This run uses the ASAP7 PDK with modified .lib files. The gates' delay, capacitance and power values were changed, so the results differ from those of the original ASAP7. The other PDK files (.lef, .gds, wire RC) are unchanged.

[src/rtl/uart_pkg.sv]
// Shared types and sizing helpers for the UART transmit path.
package uart_pkg;

   localparam int unsigned UART_DATA_W = 8;

   typedef enum logic [1:0] {
      IDLE,
      START,
      WAIT_DONE,
      GAP
   } tx_ctrl_state_t;

   // Occupancy counter must represent 0..depth inclusive.
   function automatic int unsigned count_w(input int unsigned depth);
      return $clog2(depth) + 1;
   endfunction

endpackage

[src/rtl/sync_fifo.sv]
// Single-clock circular-buffer FIFO with registered read data, occupancy count and flush.
module sync_fifo
   import uart_pkg::*;
#(
   parameter int unsigned DEPTH  = 16,
   parameter int unsigned DATA_W = UART_DATA_W,
   localparam int unsigned CNT_W = count_w(DEPTH)
) (
   input  logic              clk,
   input  logic              rst_n,
   input  logic              push,
   input  logic              pop,
   input  logic              flush,
   input  logic [DATA_W-1:0] din,
   output logic [DATA_W-1:0] dout,
   output logic              full,
   output logic              empty,
   output logic [CNT_W-1:0]  count
);

   localparam int unsigned PTR_W = $clog2(DEPTH);

   logic [DATA_W-1:0] mem [DEPTH];
   logic [PTR_W-1:0]  wr_ptr;
   logic [PTR_W-1:0]  rd_ptr;
   logic              do_push;
   logic              do_pop;
   logic [CNT_W-1:0]  count_next;

   // Flush wins over any same-cycle push or pop.
   assign do_push = push & ~full & ~flush;
   assign do_pop  = pop & ~empty & ~flush;

   always_comb begin
      count_next = count;
      if (flush) begin
         count_next = '0;
      end else if (do_push && !do_pop) begin
         count_next = count + CNT_W'(1);
      end else if (do_pop && !do_push) begin
         count_next = count - CNT_W'(1);
      end
   end

   always_ff @(posedge clk or negedge rst_n) begin
      if (!rst_n) begin
         wr_ptr <= '0;
         rd_ptr <= '0;
         count  <= '0;
         full   <= 1'b0;
         empty  <= 1'b1;
         dout   <= '0;
      end else begin
         count <= count_next;
         full  <= (count_next == CNT_W'(DEPTH));
         empty <= (count_next == '0);
         if (flush) begin
            wr_ptr <= '0;
            rd_ptr <= '0;
         end else begin
            if (do_push) begin
               wr_ptr <= wr_ptr + PTR_W'(1);
            end
            if (do_pop) begin
               rd_ptr <= rd_ptr + PTR_W'(1);
               dout   <= mem[rd_ptr];
            end
         end
      end
   end

   // Storage needs no reset; occupancy tracking guards every read.
   always_ff @(posedge clk) begin
      if (do_push) begin
         mem[wr_ptr] <= din;
      end
   end

endmodule

[src/rtl/uart_tx_fifo_ctrl.sv]
// Byte queue in front of UART_TX: buffers producer bytes and sequences one
// start/done frame per byte, with an optional idle gap between frames.
module uart_tx_fifo_ctrl
   import uart_pkg::*;
#(
   parameter int unsigned DEPTH      = 16,
   parameter int unsigned DATA_W     = UART_DATA_W,
   parameter int unsigned GAP_CYCLES = 0,
   localparam int unsigned CNT_W     = count_w(DEPTH)
) (
   input  logic              i_clk,
   input  logic              i_aresetn,
   input  logic              i_wr_valid,
   input  logic [DATA_W-1:0] i_wr_data,
   output logic              o_wr_ready,
   input  logic              i_flush,
   output logic              o_tx_start,
   output logic [DATA_W-1:0] o_tx_data,
   input  logic              i_tx_done,
   output logic [CNT_W-1:0]  o_count,
   output logic              o_busy,
   output logic              o_overflow
);

   localparam int unsigned GAP_W = (GAP_CYCLES > 1) ? $clog2(GAP_CYCLES) : 1;
   localparam logic [GAP_W-1:0] GAP_LOAD = (GAP_CYCLES > 0) ? GAP_W'(GAP_CYCLES - 1) : '0;

   tx_ctrl_state_t   state;
   tx_ctrl_state_t   state_next;
   logic [GAP_W-1:0] gap_cnt;
   logic [GAP_W-1:0] gap_next;
   logic             pop_c;
   logic             full;
   logic             empty;

   // Ready is the inverse of the registered full flag, so it reflects the last edge.
   assign o_wr_ready = ~full;

   sync_fifo #(
      .DEPTH  (DEPTH),
      .DATA_W (DATA_W)
   ) u_fifo (
      .clk   (i_clk),
      .rst_n (i_aresetn),
      .push  (i_wr_valid & o_wr_ready),
      .pop   (pop_c),
      .flush (i_flush),
      .din   (i_wr_data),
      .dout  (o_tx_data),
      .full  (full),
      .empty (empty),
      .count (o_count)
   );

   always_comb begin
      state_next = state;
      gap_next   = gap_cnt;
      pop_c      = 1'b0;
      unique case (state)
         IDLE: begin
            if (!empty && !i_flush) begin
               pop_c      = 1'b1;
               state_next = START;
            end
         end
         START: begin
            state_next = WAIT_DONE;
         end
         WAIT_DONE: begin
            if (i_tx_done) begin
               if (GAP_CYCLES > 0) begin
                  state_next = GAP;
                  gap_next   = GAP_LOAD;
               end else begin
                  state_next = IDLE;
               end
            end
         end
         GAP: begin
            if (gap_cnt == '0) begin
               state_next = IDLE;
            end else begin
               gap_next = gap_cnt - GAP_W'(1);
            end
         end
         default: begin
            state_next = IDLE;
         end
      endcase
   end

   // Start pulse is registered off the START state, landing one edge after the pop.
   always_ff @(posedge i_clk or negedge i_aresetn) begin
      if (!i_aresetn) begin
         state      <= IDLE;
         gap_cnt    <= '0;
         o_tx_start <= 1'b0;
         o_busy     <= 1'b0;
         o_overflow <= 1'b0;
      end else begin
         state      <= state_next;
         gap_cnt    <= gap_next;
         o_tx_start <= (state == START);
         o_busy     <= (state_next != IDLE);
         if (i_wr_valid && !o_wr_ready) begin
            o_overflow <= 1'b1;
         end
      end
   end

endmodule
[config.mk]
export PLATFORM = asap7
export DESIGN_NAME = uart_tx_fifo_ctrl
export DESIGN_NICKNAME = d
export VERILOG_FILES = /design/src/rtl/uart_pkg.sv /design/src/rtl/sync_fifo.sv /design/src/rtl/uart_tx_fifo_ctrl.sv
export SDC_FILE = /design/constraint.sdc
export NUM_CORES = 1
export LEC_CHECK = 0
export ABC_CLOCK_PERIOD_IN_PS = 1245
export BUFFER_PORTS_ARGS = -buffer_cell BUFx2_ASAP7_75t_R
export CAP_MARGIN = 20
export CORE_UTILIZATION = 45
export CORNER = WC
export CTS_CLUSTER_DIAMETER = 5
export DETAILED_ROUTE_END_ITERATION = 12
export GPL_TIMING_DRIVEN = 0
export SYNTH_ARGS = -nofsm -noshare
export SYNTH_HDL_FRONTEND = slang
export SYNTH_SLANG_ARGS = --single-unit
export WC_NLDM_LIB_FILES = /design/modified/asap7sc7p5t_AO_RVT_SS_nldm_211120.lib /design/modified/asap7sc7p5t_INVBUF_RVT_SS_nldm_220122.lib /design/modified/asap7sc7p5t_OA_RVT_SS_nldm_211120.lib /design/modified/asap7sc7p5t_SIMPLE_RVT_SS_nldm_211120.lib /design/modified/asap7sc7p5t_SEQ_RVT_SS_nldm_220123.lib
[constraint.sdc]
# times in ps, capacitances in fF
create_clock -name i_clk -period 1245 [get_ports i_clk]
set_input_delay 186.75 -clock i_clk [delete_from_list [all_inputs] [get_ports i_clk]]
set_output_delay 186.75 -clock i_clk [all_outputs]
set_load 0.5 [all_outputs]
[asap7_excerpts/config.mk]
# Some lines of asap7/config.mk
# A value set with ?= is a default, which the design's own settings replace.
export DONT_USE_CELLS          = *x1p*_ASAP7* *xp*_ASAP7*
export DONT_USE_CELLS          += SDF* ICG*
export IO_PLACER_H             ?= M4
export IO_PLACER_V             ?= M5
export MIN_ROUTING_LAYER       ?= M2
export MIN_CLK_ROUTING_LAYER   ?= M4
export MAX_ROUTING_LAYER       ?= M7
[asap7_excerpts/tech.lef]
# Some lines of asap7/lef/asap7_tech_1x_201209.lef
LAYER M2
  TYPE ROUTING ;
  DIRECTION HORIZONTAL ;
  WIDTH 0.018 ;
  PITCH 0.045 0.036 ;
END M2
LAYER M3
  TYPE ROUTING ;
  DIRECTION VERTICAL ;
  PITCH 0.036 ;
  WIDTH 0.018 ;
END M3
LAYER M4
  TYPE ROUTING ;
  DIRECTION HORIZONTAL ;
  PITCH 0.048 ;
  WIDTH 0.024 ;
END M4
LAYER M5
  TYPE ROUTING ;
  DIRECTION VERTICAL ;
  PITCH 0.048 ;
  WIDTH 0.024 ;
END M5
LAYER M6
  TYPE ROUTING ;
  DIRECTION HORIZONTAL ;
  PITCH 0.064 ;
  WIDTH 0.032 ;
END M6
LAYER M7
  TYPE ROUTING ;
  DIRECTION VERTICAL ;
  PITCH 0.064 ;
  WIDTH 0.032 ;
  TYPE ROUTING ;
  DIRECTION VERTICAL ;
END M7
# Some lines of asap7/lef/asap7sc7p5t_28_R_1x_220121a.lef
SITE asap7sc7p5t
  CLASS CORE ;
  SIZE 0.054 BY 0.270 ;
END asap7sc7p5t
[asap7_excerpts/setRC.tcl]
# Some lines of asap7/setRC.tcl
# kohm/um and fF/um, for estimates until the routed wires are extracted.
set_layer_rc -layer M2 -resistance 4.62311E-02 -capacitance 1.84542E-01
set_layer_rc -layer M3 -resistance 3.63251E-02 -capacitance 1.53955E-01
set_layer_rc -layer M4 -resistance 2.03083E-02 -capacitance 1.89434E-01
set_layer_rc -layer M5 -resistance 1.93005E-02 -capacitance 1.71593E-01
set_layer_rc -layer M6 -resistance 1.18619E-02 -capacitance 1.76146E-01
set_layer_rc -layer M7 -resistance 1.25311E-02 -capacitance 1.47030E-01
set_wire_rc -signal -resistance 3.23151E-02 -capacitance 1.73323E-01
set_wire_rc -clock -resistance 5.13971E-02 -capacitance 1.44549E-01
[asap7_excerpts/modified/cells.lib]
/* Modified .lib (not the original ASAP7 values) */
/* Excerpt of the modified library that the flow read. It holds, for a selection of cell families,
   the type with the most total area after synthesis of run 1. It also covers part of the worst
   setup path after layout of run 1. Some of that path's arcs have their delay table, with only the
   index points near the path's slews and loads. The other tables are samples, cut to their first
   index points. All files have the units and conditions of the first. Everything else is left out.
   */
/* /design/modified/asap7sc7p5t_AO_RVT_SS_nldm_211120.lib (modified) */
library (asap7sc7p5t_AO_RVT_SS_nldm_211120) {
  delay_model : table_lookup;
  capacitive_load_unit (1,ff);
  leakage_power_unit : "1pW";
  time_unit : "1ps";
  voltage_unit : "1V";
  nom_voltage : 0.63;
  lu_table_template (delay_template_7x7_x1) {
    variable_1 : input_net_transition;
    variable_2 : total_output_net_capacitance;
  }
  cell (AO21x1_ASAP7_75t_R) {
    area : 0.08748;
    leakage_power () {
      value : 1340.28;
    }
    pin (Y) {
      direction : output;
      function : "(A1 * A2) + (B)";
      max_capacitance : 46.08;
      timing () {
        related_pin : "A1";
        timing_sense : positive_unate;
        timing_type : combinational;
        cell_rise (delay_template_7x7_x1) {
          index_1 ("5, 10");
          index_2 ("0.72, 1.44, 2.88");
          values ( \
            "20.6055, 24.9903, 33.0686", \
            "21.66, 26.0473, 34.1245" \
          );
        }
      }
    }
    pin (A1) {
      direction : input;
      capacitance : 0.421895;
    }
    pin (A2) {
      direction : input;
      capacitance : 0.433167;
    }
    pin (B) {
      direction : input;
      capacitance : 0.433896;
    }
  }
}
/* /design/modified/asap7sc7p5t_INVBUF_RVT_SS_nldm_220122.lib (modified) */
library (asap7sc7p5t_INVBUF_RVT_SS_nldm_211120) {
  lu_table_template (delay_template_7x7_x1) {
    variable_1 : input_net_transition;
    variable_2 : total_output_net_capacitance;
  }
  power_lut_template (power_template_7x7_x1) {
    variable_1 : input_transition_time;
    variable_2 : total_output_net_capacitance;
  }
  cell (BUFx2_ASAP7_75t_R) {
    area : 0.0729;
    leakage_power () {
      value : 1452.14;
    }
    pin (Y) {
      direction : output;
      function : "A";
      max_capacitance : 92.16;
      timing () {
        related_pin : "A";
        timing_sense : positive_unate;
        timing_type : combinational;
        cell_rise (delay_template_7x7_x1) {
          index_1 ("20, 40, 80");
          index_2 ("1.44, 2.88");
          values ( \
            "40.062, 47.1283", \
            "49.1807, 56.2745", \
            "62.8373, 70.1309" \
          );
        }
      }
      internal_power () {
        related_pin : "A";
        rise_power (power_template_7x7_x1) {
          index_1 ("5, 10, 20");
          index_2 ("1.44, 2.88");
          values ( \
            "0.135565, 0.141739", \
            "0.133691, 0.139658", \
            "0.129567, 0.134624" \
          );
        }
      }
    }
    pin (A) {
      direction : input;
      capacitance : 0.48624;
    }
  }
  cell (INVx1_ASAP7_75t_R) {
    area : 0.04374;
    leakage_power () {
      value : 678.872;
    }
    pin (Y) {
      direction : output;
      function : "!A";
      max_capacitance : 46.08;
      timing () {
        related_pin : "A";
        timing_sense : negative_unate;
        timing_type : combinational;
        cell_rise (delay_template_7x7_x1) {
          index_1 ("20, 40, 80");
          index_2 ("2.88, 5.76");
          values ( \
            "25.5046, 41.502", \
            "32.108, 48.1517", \
            "43.4339, 61.3685" \
          );
        }
      }
    }
    pin (A) {
      direction : input;
      capacitance : 0.399349;
    }
  }
}
/* /design/modified/asap7sc7p5t_OA_RVT_SS_nldm_211120.lib (modified) */
library (asap7sc7p5t_OA_RVT_SS_nldm_211120) {
  lu_table_template (delay_template_7x7_x1) {
    variable_1 : input_net_transition;
    variable_2 : total_output_net_capacitance;
  }
  cell (OA211x2_ASAP7_75t_R) {
    area : 0.11664;
    leakage_power () {
      value : 3456.87;
    }
    pin (Y) {
      direction : output;
      function : "(A1 * B * C) + (A2 * B * C)";
      max_capacitance : 92.16;
      timing () {
        related_pin : "A1";
        timing_sense : positive_unate;
        timing_type : combinational;
        cell_rise (delay_template_7x7_x1) {
          index_1 ("5, 10");
          index_2 ("1.44, 2.88, 5.76");
          values ( \
            "46.914, 55.0044, 68.5471", \
            "48.6345, 56.7051, 70.2641" \
          );
        }
      }
    }
    pin (A1) {
      direction : input;
      capacitance : 0.37559;
    }
    pin (A2) {
      direction : input;
      capacitance : 0.399564;
    }
    pin (B) {
      direction : input;
      capacitance : 0.302902;
    }
    pin (C) {
      direction : input;
      capacitance : 0.311379;
    }
  }
}
/* /design/modified/asap7sc7p5t_SIMPLE_RVT_SS_nldm_211120.lib (modified) */
library (asap7sc7p5t_SIMPLE_RVT_SS_nldm_211120) {
  lu_table_template (delay_template_7x7_x1) {
    variable_1 : input_net_transition;
    variable_2 : total_output_net_capacitance;
  }
  power_lut_template (power_template_7x7_x1) {
    variable_1 : input_transition_time;
    variable_2 : total_output_net_capacitance;
  }
  cell (AND3x1_ASAP7_75t_R) {
    area : 0.08748;
    leakage_power () {
      value : 1417.33;
    }
    pin (Y) {
      direction : output;
      function : "(A * B * C)";
      max_capacitance : 46.08;
      timing () {
        related_pin : "A";
        timing_sense : positive_unate;
        timing_type : combinational;
        cell_rise (delay_template_7x7_x1) {
          index_1 ("5, 10, 20");
          index_2 ("0.72, 1.44, 2.88");
          values ( \
            "30.4212, 35.9553, 45.5561", \
            "31.5695, 37.071, 46.6992", \
            "34.2017, 39.7193, 49.3408" \
          );
        }
      }
    }
    pin (A) {
      direction : input;
      capacitance : 0.438934;
    }
    pin (B) {
      direction : input;
      capacitance : 0.408906;
    }
    pin (C) {
      direction : input;
      capacitance : 0.408274;
    }
  }
  cell (NAND2x1_ASAP7_75t_R) {
    area : 0.08748;
    leakage_power () {
      value : 734.328;
    }
    pin (Y) {
      direction : output;
      function : "(!A) + (!B)";
      max_capacitance : 46.08;
      timing () {
        related_pin : "A";
        timing_sense : negative_unate;
        timing_type : combinational;
        cell_rise (delay_template_7x7_x1) {
          index_1 ("5, 10");
          index_2 ("0.72, 1.44");
          values ( \
            "17.0587, 22.4678", \
            "18.9325, 24.388" \
          );
        }
      }
      internal_power () {
        related_pin : "B";
        rise_power (power_template_7x7_x1) {
          index_1 ("5, 10");
          index_2 ("0.72, 1.44");
          values ( \
            "0.122319, 0.126145", \
            "0.117295, 0.122086" \
          );
        }
      }
    }
    pin (A) {
      direction : input;
      capacitance : 0.665927;
    }
    pin (B) {
      direction : input;
      capacitance : 0.6656;
    }
  }
  cell (NOR2x1_ASAP7_75t_R) {
    area : 0.08748;
    leakage_power () {
      value : 1825.92;
    }
    pin (Y) {
      direction : output;
      function : "(!A * !B)";
      max_capacitance : 46.08;
      timing () {
        related_pin : "A";
        timing_sense : negative_unate;
        timing_type : combinational;
        cell_rise (delay_template_7x7_x1) {
          index_1 ("5, 10, 20");
          index_2 ("0.72, 1.44, 2.88");
          values ( \
            "12.1319, 16.1775, 24.1803", \
            "13.5518, 17.6274, 25.6632", \
            "16.0099, 20.116, 28.2006" \
          );
        }
      }
    }
    pin (A) {
      direction : input;
      capacitance : 0.996617;
    }
    pin (B) {
      direction : input;
      capacitance : 1.01299;
    }
  }
  cell (OR3x1_ASAP7_75t_R) {
    area : 0.08748;
    leakage_power () {
      value : 1105.6;
    }
    pin (Y) {
      direction : output;
      function : "(A) + (B) + (C)";
      max_capacitance : 46.08;
      timing () {
        related_pin : "A";
        timing_sense : positive_unate;
        timing_type : combinational;
        cell_rise (delay_template_7x7_x1) {
          index_1 ("5, 10, 20");
          index_2 ("0.72, 1.44, 2.88");
          values ( \
            "18.6733, 23.4039, 32.4687", \
            "20.3661, 25.12, 34.2275", \
            "23.7421, 28.4708, 37.4748" \
          );
        }
      }
    }
    pin (A) {
      direction : input;
      capacitance : 0.417376;
    }
    pin (B) {
      direction : input;
      capacitance : 0.388286;
    }
    pin (C) {
      direction : input;
      capacitance : 0.388682;
    }
  }
  cell (TIEHIx1_ASAP7_75t_R) {
    area : 0.04374;
    leakage_power () {
      value : 1.32037;
    }
    pin (H) {
      direction : output;
      function : "1";
    }
  }
  cell (XNOR2x2_ASAP7_75t_R) {
    area : 0.16038;
    leakage_power () {
      value : 3640.76;
    }
    pin (Y) {
      direction : output;
      function : "(A * B) + (!A * !B)";
      max_capacitance : 92.16;
      timing () {
        related_pin : "A";
        timing_sense : positive_unate;
        timing_type : combinational;
        when : "B";
        cell_rise (delay_template_7x7_x1) {
          index_1 ("5, 10");
          index_2 ("1.44, 2.88");
          values ( \
            "26.4252, 31.302", \
            "27.5219, 32.4004" \
          );
        }
      }
    }
    pin (A) {
      direction : input;
      capacitance : 0.748819;
    }
    pin (B) {
      direction : input;
      capacitance : 0.712797;
    }
  }
}
/* /design/modified/asap7sc7p5t_SEQ_RVT_SS_nldm_220123.lib (modified) */
library (asap7sc7p5t_SEQ_RVT_SS_nldm_220123) {
  lu_table_template (delay_template_7x7) {
    variable_1 : input_net_transition;
    variable_2 : total_output_net_capacitance;
  }
  power_lut_template (passive_power_template_7x1) {
    variable_1 : input_transition_time;
  }
  cell (DFFASRHQNx1_ASAP7_75t_R) {
    area : 0.37908;
    pin (QN) {
      direction : output;
      function : "IQN";
      max_capacitance : 46.08;
      timing () {
        related_pin : "CLK";
        timing_sense : non_unate;
        timing_type : rising_edge;
        cell_fall (delay_template_7x7) {
          index_1 ("20, 40");
          index_2 ("1.44, 2.88, 5.76");
          values ( \
            "84.7544, 97.3954, 115.68", \
            "90.8993, 103.549, 121.821" \
          );
        }
      }
    }
    pin (CLK) {
      direction : input;
      capacitance : 0.433982;
    }
    pin (D) {
      direction : input;
      capacitance : 0.527811;
    }
    pin (RESETN) {
      direction : input;
      capacitance : 0.704025;
    }
    pin (SETN) {
      direction : input;
      capacitance : 1.02641;
    }
    ff (IQN,IQNN) {
      clear : "!SETN";
      clocked_on : "CLK";
      next_state : "!D";
      preset : "!RESETN";
    }
  }
  cell (DFFHQNx1_ASAP7_75t_R) {
    area : 0.2916;
    leakage_power () {
      value : 2487.11;
    }
    pin (QN) {
      direction : output;
      function : "IQN";
      max_capacitance : 46.08;
    }
    pin (CLK) {
      direction : input;
      capacitance : 0.446638;
      internal_power () {
        when : "(!D * !QN)";
        fall_power (passive_power_template_7x1) {
          index_1 ("5, 10, 20");
          values ( \
            "0.338476, 0.336899, 0.333827" \
          );
        }
      }
    }
    pin (D) {
      direction : input;
      capacitance : 0.524726;
    }
    ff (IQN,IQNN) {
      clocked_on : "CLK";
      next_state : "!D";
    }
  }
}
The following results are with the modified .lib, not the original.
The excerpt's cells in the synthesized netlist of run 1
cells by type
  cell type         number  area (sq um)
  DFFHQNx1          128     37.325
  NAND2x1           134     11.722
  DFFASRHQNx1       28      10.614
  BUFx2             126     9.185
  OA211x2           75      8.748
  AO21x1            96      8.398
  INVx1             97      4.243
  AND3x1            46      4.024
  OR3x1             44      3.849
  NOR2x1            37      3.237
  XNOR2x2           7       1.123
  TIEHIx1           1       0.044
  other types (14)  119     12.466
  all cells         938     114.978

Slew, load and delay along the final worst setup path of run 1
Loads are pin plus wire capacitance. Wire resistance can move a delay away from a plain table lookup.

launch
  path type = register to output
  launch clock arrival = 172.8 ps

arc by arc
  cell type    pins       transitions   wire delay to the input (ps)  input transition (ps)  fanout  output load (fF)  arc delay (ps)
  DFFASRHQNx1  CLK to QN  rise to fall  0.0                           33.1                   5       2.77              100.3
  INVx1        A to Y     fall to rise  0.4                           53.0                   5       3.67              40.3
  BUFx2        A to Y     rise to rise  0.1                           55.9                   1       0.64              50.6

at the end point
  arrival = 364.4 ps
  required time = 1058.2 ps
  path slack = 693.8 ps

The following results are with the modified .lib, not the original.
==> results.md, run 1 <==
- Power Density: 2740 nW/um2
- CP Data Arrival Time: 364 ps
- Initial core utilization: 46.1%
- Final worst hold slack: 56.8 ps
- Slowest stage cell, crit path: DFFASRHQNx1
- CP Launch Type: flop
- Vias: 8,013
- Hold/Removal Path Class: in2reg
- Core Area: 249 um2
- CTS Hold Bufs: 0
- Die width: 18.0 um
- Final min period: 551 ps
- Highest Clock Rate: 1810 MHz
- Max_cap viols: 0
- Drt drc: 0
- Iteration-0 DRC Markers: 169
- Number of synthesized register bits: 156
- Area share of the largest cell type after synthesis: 32.5%
- Routed Wire Length: 2690 um
- Max VDD drop: 1330 uV
- Worst path required time: 1058 ps
- Num CTS Buffers: 17
- CTS tree: done
- Routed length on M3: 1340 um
- Yosys warns: 1
- Pin count of the biggest net entering global routing: 29
- Via count of the first global-routing pass: 6,674
- DRT M2 WL: 1120 um
- Grt ovf: 0
- Pre-CTS setup slack: 570 ps
- Clock Root Buffer: BUFx4
- Drt via density: 7.02
- Post-DR wirelength/cell: 2.35 um
- Clock Path Buffers: 2
- Crit-path cells: INVx1, BUFx2
- Cell area after synthesis: 115 um2
- Power share of the combinational group: 36.7%
- Post-synth cell types: 26
- Die area: 323 um2
- Final worst slack: 694 ps
- Slew Limit Fails: 0
- Relative slew slack: 20.7%
- H-Tree Depth: 4
- Syn-to-layout area delta: 11.3%
- Reg power frac: 34.3%
- Post-synthesis compound-gate area fraction: 20.5%
- Sw power: 112 uW
- # setup viols final: 0
- Clock power frac: 29.0%
- Final net count: 1,026
- Detail Route Antenna Nets: 0
- P_int: 238 uW
- Clk slew on worst S/H paths: 33 ps
- Sequential area share after synthesis: 41.7%
- Yosys top cell by area: DFFHQNx1
- Run status: finished, final reports clean
- Worst-path fanout max: 5
- Die height: 18.0 um
- Postcts setup bufs: 0
- Setup TNS: 0 ps
- Worst Clk Skew: 11.5 ps
- Final Wtd Congestion: 0.571
- Worst slew pin tran: 254 ps
- Sw Ratio: 31.8%
- RSZ-0062 raised after global routing: no
- CP Class: reg2out
- Top-level port count: 30
- WL M4: 201 um
- Mapped Avg Cell Area: 0.123 um2
- HPWL after detailed placement: 1870 um
- Antenna cells: 0
- Top layer in use: M5
- Tcrit/Tclk final: 44.3%
- I/O Buffers: 29
- Worst skew pair latency: 175 ps
- Critical Path End Type: primary output
- Fill count: 1,344
- XOR/XNOR share of the synthesized area: 1.26%
- Syn Inst Count: 938
- Drt first pass iters: 3
- Synth area leaders: DFFHQNx1, NAND2x1, DFFASRHQNx1
- Simple-gate share of the synthesized area: 22.7%
- First-pass GRT wire length: 3900 um
- Largest family of logic cells by synthesized area: simple AND/OR/NAND/NOR gates
- Final hold vios: 0
- Share of layout cells above drive strength 1: 35.9%
- Resize count post-CTS: 0
- Total Power: 351 uW
- FP Rows: 58
- Clock tree sinks: 156
- Max stage delay on crit path: 100 ps
- Total GRT Usage: 10.0%
- Synthesized-area fraction occupied by adder cells: 0%
- Leakage: 1490 nW
[final timing paths]
kind                                  startpoint          endpoint  slack [ps]  depth (start not counted)
min in group asynchronous              i_aresetn  u_fifo.wr_ptr[2]          74                          1
worst max register to register  u_fifo.rd_ptr[0]    u_fifo.dout[6]         708                          7
max in group asynchronous              i_aresetn      u_fifo.empty        1057                          1
worst min-delay path                   i_tx_done          state[1]          57                          3
worst max-delay path             u_fifo.count[2]        o_count[2]         694                          2
worst min register to register  u_fifo.mem[6][0]  u_fifo.mem[6][0]          94                          2
[synth_stat cells]
cell type    number
BUFx6f            2
NAND3x1           1
BUFx3            19
NOR2x1           37
AOI21x1           2
BUFx12f           2
AO21x1           96
OR4x1             6
AND3x1           46
TIEHIx1           1
AND5x1            3
OAI21x1           3
OR5x1             2
XOR2x2            2
NAND2x1         134
DFFHQNx1        128
INVx1            97
DFFASRHQNx1      28
OA21x2           57
AND4x1            1
AND2x2           17
XNOR2x2           7
OR3x1            44
NOR3x1            2
BUFx2           126
OA211x2          75
[cell usage in the layout, fill, tap and decap left out, types with 17 or more instances in the layout]
master	Yosys	layout
OA211x2	75	75
AO21x1	96	96
BUFx2	126	156
BUFx3	19	19
OR3x1	44	44
AND3x1	46	46
TIEHIx1	1	28
DFFASRHQNx1	28	28
INVx1	97	97
AND2x2	17	17
NAND2x1	134	134
NOR2x1	37	37
OA21x2	57	57
DFFHQNx1	128	128
[worst max-delay path: cells and delay by family, from the launching register on]
family / cells / cell delay [ps]
buffers and inverters: 2 / 91
flip-flops: 1 / 100
[metrics by stage]
step	area (um2)	std cells	util [%]
2_1_floorplan	116	965	-
5_1_grt	128	1142	51.3
4_1_cts	128	1142	51.3
3_5_place_dp	122	1110	48.8
3_3_place_gp	122	1110	48.8
6_report	128	1142	51.3
[state kept, by name, summed over array words and instances (netlist names)]
signal         count
o_tx_start         1
u_fifo.empty       1
state              2
o_overflow         1
u_fifo.count       5
u_fifo.wr_ptr      4
u_fifo.rd_ptr      4
u_fifo.mem       128
o_busy             1
u_fifo.dout        8
u_fifo.full        1
[final cells by class]
cell class / instances / area (um2) / share of cell area, %
Tap cell: 116 / 3.38 / 2.64
Timing Repair Buffer: 29 / 2.11 / 1.65
Sequential cell: 156 / 47.9 / 37.5
Multi-Input combinational cell: 535 / 51.1 / 39.9
Clock inverter: 11 / 2.52 / 1.97
Buffer: 149 / 11.7 / 9.11
Tie cell: 28 / 1.22 / 0.957
Inverter: 97 / 4.24 / 3.32
Clock buffer: 21 / 3.79 / 2.96
[power by group through the flow]
stage | logic (mW) | registers [mW] | clock network (mW)
after floorplan | 0.105 | 0.122 | 0
after global placement | 0.128 | 0.124 | 0
after detailed placement | 0.128 | 0.124 | 0
after CTS | 0.129 | 0.121 | 0.102
after global routing | 0.134 | 0.122 | 0.106
final | 0.129 | 0.120 | 0.102
[layer usage]
layer  up-vias  track usage (%)
M1        3130                -
M2        4476             24.4
M3         378             20.6
M4          29             2.22
M5           0             1.45
M6           0                0
M7           -                0
[logic make-up after synthesis]
family	Yosys count
buf+inv	246
xor+xnor	9
other cells	1
simple gates	293
flops	156
compound gates	233
(Power assumes the default switching activity.)
==> run 2, diff against run 1 <==
--- a/config.mk
+++ b/config.mk
@@ -5,7 +5,7 @@
 export SDC_FILE = /design/constraint.sdc
 export NUM_CORES = 1
 export LEC_CHECK = 0
-export ABC_CLOCK_PERIOD_IN_PS = 1245
+export ABC_CLOCK_PERIOD_IN_PS = 542
 export BUFFER_PORTS_ARGS = -buffer_cell BUFx2_ASAP7_75t_R
 export CAP_MARGIN = 20
 export CORE_UTILIZATION = 45
==> constraint.sdc (replaced) <==
# times in ps, capacitances in fF
create_clock -name i_clk -period 542 [get_ports i_clk]
set_input_delay 81.3 -clock i_clk [delete_from_list [all_inputs] [get_ports i_clk]]
set_output_delay 81.3 -clock i_clk [all_outputs]
set_load 0.5 [all_outputs]
The following results are with the modified .lib, not the original.
==> results.md, run 2 (synthesized netlist as in run 1, its figures left out) <==
- Reg power frac: 34.2% (about the same)
- P_int: 549 uW (+130%)
- CP Class: reg2reg
- Top-level port count: 30 (unchanged)
- Final min period: 517 ps
- Most frequent cells in the layout: BUFx2, NAND2x1, DFFHQNx1
- Max_cap viols: 0 (unchanged)
- Clk slew on worst S/H paths: 35 ps (+2 ps)
- Power share of the combinational group: 36.8% (about the same)
- Worst skew pair latency: 175 ps (about the same)
- H-Tree Depth: 4 (unchanged)
- Top reg by flops: u_fifo.mem
- Max reg flops: 128 (unchanged)
- Core Area: 249 um2 (unchanged)
- Antenna cells: 0 (unchanged)
- Num CTS Buffers: 17 (unchanged)
- Area post-placement: 122 um2 (unchanged)
- Drt drc: 0 (unchanged)
- Worst Clk Skew: 12.1 ps (+0.509 ps)
- Final worst hold slack: 1.68 ps (-55.1 ps)
- Largest registers: u_fifo.mem x128, u_fifo.dout x8, u_fifo.count x5
- Slew Limit Fails: 0 (unchanged)
- Clock tree sinks: 156 (unchanged)
- Iteration-0 DRC Markers: 156 (-7.7%)
- Final Wtd Congestion: 0.571 (unchanged)
- Total Power: 806 uW (+130%)
- Grt ovf: 0 (unchanged)
- Reg2reg start: u_fifo.rd_ptr[1]
- Sw power: 256 uW (+130%)
- Max VDD drop: 3040 uV (+130%)
- Via count of the first global-routing pass: 6,716 (+0.63%)
- Final net count: 1,039 (+1.3%)
- FP Rows: 58 (unchanged)
- Final hold vios: 0 (unchanged)
- CP Data Arrival Time: 681 ps (+316 ps)
- Relative slew slack: 20.9% (+0.24 points)
- Die height: 18.0 um (unchanged)
- Reg2reg path depth: 8 (+1)
- # setup viols final: 0 (unchanged)
- RSZ-0062 raised after global routing: no
- Routed Wire Length: 2690 um (+0.11%)
- First-pass GRT wire length: 3910 um (+0.21%)
- Vias: 8,059 (+0.57%)
- Worst path required time: 706 ps (-352 ps)
- Pin count of the biggest net entering global routing: 29 (unchanged)
- Clock power frac: 29.0% (about the same)
- Die width: 18.0 um (unchanged)
- Syn-to-layout area delta: 12.2%
- Finished Core Util: 51.7% (+0.41 points)
- Tcrit/Tclk final: 95.3%
- Run status: finished, final reports clean
- Sw Ratio: 31.8% (about the same)
- I/O Buffers: 29 (unchanged)
- Commonest non-fill, non-tap cell in the layout: BUFx2
- Launch point of the worst path: u_fifo.rd_ptr[1]
- Hold/Removal Path Class: in2async
- FF-to-FF End: u_fifo.dout[6]
- Resize count post-CTS: 0 (unchanged)
- Critical Path End Type: flop
- Flop-to-flop setup slack: 25 ps (-682 ps)
- Leakage: 1500 nW (+0.76%)
- Detail Route Antenna Nets: 0 (unchanged)
- Power Density: 6250 nW/um2 (+130%)
- Worst slew pin tran: 253 ps (-0.782 ps)
- Setup TNS: 0 ps (unchanged)
- Total GRT Usage: 10.0% (+0.013 points)
- CP Launch Type: flop
- HPWL after detailed placement: 1870 um (unchanged)
- Drt via density: 6.98 (-0.56%)
- CTS tree: done
- Clock Path Buffers: 2 (unchanged)
- Clock Root Buffer: BUFx4
- Drt first pass iters: 5 (+2)
- Fin area: 129 um2 (+0.80%)
- Initial core utilization: 46.1% (unchanged)
- Crit path to: u_fifo.dout[6]
- Die area: 323 um2 (unchanged)
- Worst-path fanout max: 10 (+5)
- Highest Clock Rate: 1940 MHz
- Post-DR wirelength/cell: 2.33 um (-1.0%)
- Share of layout cells above drive strength 1: 36.7% (+0.80 points)
==> run 2: timing repair <==
| action | CTS | global route |
|---|---|---|
| endpoints found under the hold margin | 35 | 4 |
| hold buffers | 8 | 4 |
| endpoints found under the setup margin | 0 | 1 |
| setup buffers | 0 | 1 |
==> run 2: critical path, stage by stage, from the launching register on <==
cell         delay [ps]
DFFASRHQNx1          85
BUFx6f               50
BUFx12f              43
BUFx3                61
OA211x2              73
OR3x1                49
AO21x1               35
OA211x2              68
BUFx3                40
==> run 2: per-layer routing <==
metal / vias up / track usage, % / wire [um]
M1: 3156 / - / -
M2: 4489 / 24.5 / 1110
M3: 377 / 20.6 / 1340
M4: 37 / 2.20 / 207
M5: 0 / 1.42 / 30
M6: 0 / 0 / 0
M7: - / 0 / 0
==> run 2: final cells by class <==
class / count / area, um2
well taps: 116 / 3.38
plain buffers: 149 / 11.7
repair buffers: 42 / 3.13
clock buffers: 21 / 3.79
inverters: 97 / 4.24
fillers: 1344 / 120
flip-flops and latches: 156 / 47.9
clock inverters: 11 / 2.52
tie cells: 28 / 1.22
multi-input cells: 535 / 51.1
==> run 2: through the flow <==
stage | std cells | worst slack [ps]
2_1_floorplan | 965 | 83.8
3_3_place_gp | 1110 | -27.3
3_5_place_dp | 1110 | -27.7
4_1_cts | 1150 | 13.6
5_1_grt | 1155 | 13.0
6_report | 1155 | 25.3
==> run 2: worst min path at each step <==
stage,start,to,slack (ps),cells after the start
2_1_floorplan,i_aresetn,u_fifo.empty,43,0
3_3_place_gp,state[0],state[1],94,1
3_5_place_dp,u_fifo.mem[6][0],u_fifo.mem[6][0],94,2
4_1_cts,i_wr_data[5],u_fifo.mem[9][5],3,3
5_1_grt,i_wr_data[0],u_fifo.mem[9][0],3,3
6_report,i_aresetn,u_fifo.wr_ptr[2],2,2
==> run 2: power groups by stage <==
stage | clock network (mW) | logic, mW | registers, mW
5_1_grt | 0.244 | 0.311 | 0.278
3_3_place_gp | 0 | 0.292 | 0.284
3_5_place_dp | 0 | 0.293 | 0.284
6_report | 0.234 | 0.297 | 0.276
2_1_floorplan | 0 | 0.239 | 0.280
4_1_cts | 0.235 | 0.295 | 0.276
==> run 3, diff against run 2 <==
--- a/config.mk
+++ b/config.mk
@@ -13,6 +13,7 @@
 export CTS_CLUSTER_DIAMETER = 5
 export DETAILED_ROUTE_END_ITERATION = 12
 export GPL_TIMING_DRIVEN = 0
+export HOLD_SLACK_MARGIN = 12.0
 export SYNTH_ARGS = -nofsm -noshare
 export SYNTH_HDL_FRONTEND = slang
 export SYNTH_SLANG_ARGS = --single-unit
The following results are with the modified .lib, not the original.
==> results.md, run 3 (synthesized netlist as in run 1, its figures left out) <==
- Relative slew slack: 23.3% (+2.4 points)
- Worst path required time: 706 ps (about the same)
- H-Tree Depth: 4 (unchanged)
- Hold/Removal Path Class: in2reg
- CTS tree: done
- Core Area: 249 um2 (unchanged)
- Fill count: 1,344 (unchanged)
- Via count of the first global-routing pass: 6,768 (+0.77%)
- Power share of the combinational group: 37.0% (+0.2 points)
- Final Wtd Congestion: 0.571 (unchanged)
- Reg power frac: 34.1% (about the same)
- DRT M2 WL: 1130 um (+1.7%)
- CP Launch Type: flop
- First-pass GRT wire length: 3930 um (+0.56%)
- Critical Path End Type: flop
- Initial core utilization: 46.1% (unchanged)
- Pin count of the biggest net entering global routing: 28 (-3.4%)
- Die height: 18.0 um (unchanged)
- Drt via density: 6.95 (-0.41%)
- Most frequent cells in the layout: BUFx2, NAND2x1, DFFHQNx1
- Die area: 323 um2 (unchanged)
- Crit-path cells: BUFx6f, BUFx12f, BUFx3, OA211x2, OR3x1, AO21x1, OA211x2, BUFx3
- WP buf/inv: 4 (unchanged)
- Final min period: 519 ps (+2.19 ps)
- Worst Clk Skew: 11.8 ps (-0.225 ps)
- Power Density: 6240 nW/um2 (-0.18%)
- Largest registers: u_fifo.mem x128, u_fifo.dout x8, u_fifo.count x5
- Run status: finished, final reports clean
- Top delay family on crit path: buffers and inverters
- Total GRT Usage: 10.1% (+0.049 points)
- Drt first pass iters: 3 (-2)
- Post-DR wirelength/cell: 2.33 um (-0.15%)
- CP Class: reg2reg
- # setup viols final: 0 (unchanged)
- CP Data Arrival Time: 683 ps (+2 ps)
- Worst skew pair latency: 176 ps (about the same)
- FP Rows: 58 (unchanged)
- Commonest non-fill, non-tap cell in the layout: BUFx2
- Max stage delay on crit path: 85 ps (about the same)
- Num CTS Buffers: 17 (unchanged)
- Final hold vios: 0 (unchanged)
- P_int: 549 uW (+0.11%)
- Routed Wire Length: 2700 um (+0.37%)
- Clock power frac: 28.9% (about the same)
- Top-level port count: 30 (unchanged)
- Worst-path fanout max: 10 (unchanged)
- Final net count: 1,045 (+0.58%)
- Clk slew on worst S/H paths: 33 ps (-2 ps)
- RSZ-0062 raised after global routing: no
- Syn-to-layout area delta: 12.6%
- I/O Buffers: 29 (unchanged)
- WL M4: 191 um (-7.7%)
- Top reg by flops: u_fifo.mem
- Worst slew pin tran: 245 ps (-7.67 ps)
- Routed length on M3: 1350 um (+0.45%)
- Tcrit/Tclk final: 95.7% (+0.40 points)
- Area post-placement: 122 um2 (unchanged)
- Grt ovf: 0 (unchanged)
- Final worst hold slack: 13.7 ps (+12.1 ps)
- Vias: 8,068 (+0.11%)
- Max reg flops: 128 (unchanged)
- Antenna cells: 0 (unchanged)
- Max_cap viols: 0 (unchanged)
- Clock Path Buffers: 2 (unchanged)
- Iteration-0 DRC Markers: 192 (+23%)
- Slowest stage cell, crit path: DFFASRHQNx1
- Slew Limit Fails: 0 (unchanged)
- Share of layout cells above drive strength 1: 37.0% (+0.36 points)
- Clock tree sinks: 156 (unchanged)
- Drt drc: 0 (unchanged)
- Max VDD drop: 3040 uV (about the same)
- Clock Root Buffer: BUFx4
- Sw power: 257 uW (+0.27%)
- Die width: 18.0 um (unchanged)
- Leakage: 1500 nW (+0.30%)
- Sw Ratio: 31.8% (+0.033 points)
- Detail Route Antenna Nets: 0 (unchanged)
- Fin area: 129 um2 (+0.34%)
- HPWL after detailed placement: 1870 um (unchanged)
- Highest Clock Rate: 1930 MHz (-0.42%)
run 3: cell types whose count changed in the layout (fill, tap and decap cells not counted), sizes merged:
| cell | change |
|---|---|
| BUF | +6 |
run 3: timing repair:
item	in CTS	in global routing
setup endpoints to repair	0	1
setup buffers	0	1
hold buffers	18	0
gates resized for setup	0	0
endpoints found under the hold margin	44	0
run 3: final timing paths:
kind	start	slack, ps	to	cells after the start
max in group asynchronous	i_aresetn	373	u_fifo.dout[1]	5
min in group asynchronous	i_aresetn	31	u_fifo.empty	5
worst min register to register	state[0]	94	state[1]	1
worst max register to register	u_fifo.rd_ptr[1]	23	u_fifo.dout[6]	8
worst max-delay path	u_fifo.rd_ptr[1]	23	u_fifo.dout[6]	8
worst min-delay path	i_tx_done	14	state[1]	5
run 3: power by group through the flow:
stage               Sequential [mW]  Clock (mW)  Combinational, mW
floorplan                     0.280           0              0.239
global placement              0.284           0              0.292
detailed placement            0.284           0              0.293
CTS                           0.276       0.235              0.296
global route                  0.278       0.244              0.312
finish                        0.276       0.233              0.299
run 3: cell type report:
class / instances / area (um2) / share of cell area (%)
buffer: 149 / 11.7 / 9.01
clock buffer: 21 / 3.79 / 2.93
clock inverter: 11 / 2.52 / 1.95
inverter: 97 / 4.24 / 3.28
multi-input combinational: 535 / 51.1 / 39.5
sequential: 156 / 47.9 / 37.0
tap: 116 / 3.38 / 2.61
tie: 28 / 1.22 / 0.946
timing repair buffer: 48 / 3.57 / 2.76
run 3: stage by stage:
step                      setup WS (ps)  setup TNS (ps)  total power, mW  utilization, %  cells
after floorplan                    83.8               0            0.519               -    965
after global placement            -27.3           -83.5            0.576            48.8   1110
after detailed placement          -27.7           -84.3            0.577            48.8   1110
after CTS                          13.6               0            0.808            51.8   1160
after global routing               13.0               0            0.834            51.9   1161
final                              23.1               0            0.808            51.9   1161
run 3: worst min-delay path, delay by kind of cell:
family | cells | cell delay, ps
buf+inv | 3 | 89
simple gates | 1 | 22
compound gates | 1 | 16
run 3: layer usage:
layer	global-route usage (%)	share of wire, %	vias up
M1	-	-	3168
M5	1.40	1.1	0
M2	24.5	42	4497
M6	0	0	0
M7	0	0	-
M4	2.19	7.1	35
M3	20.8	50	368
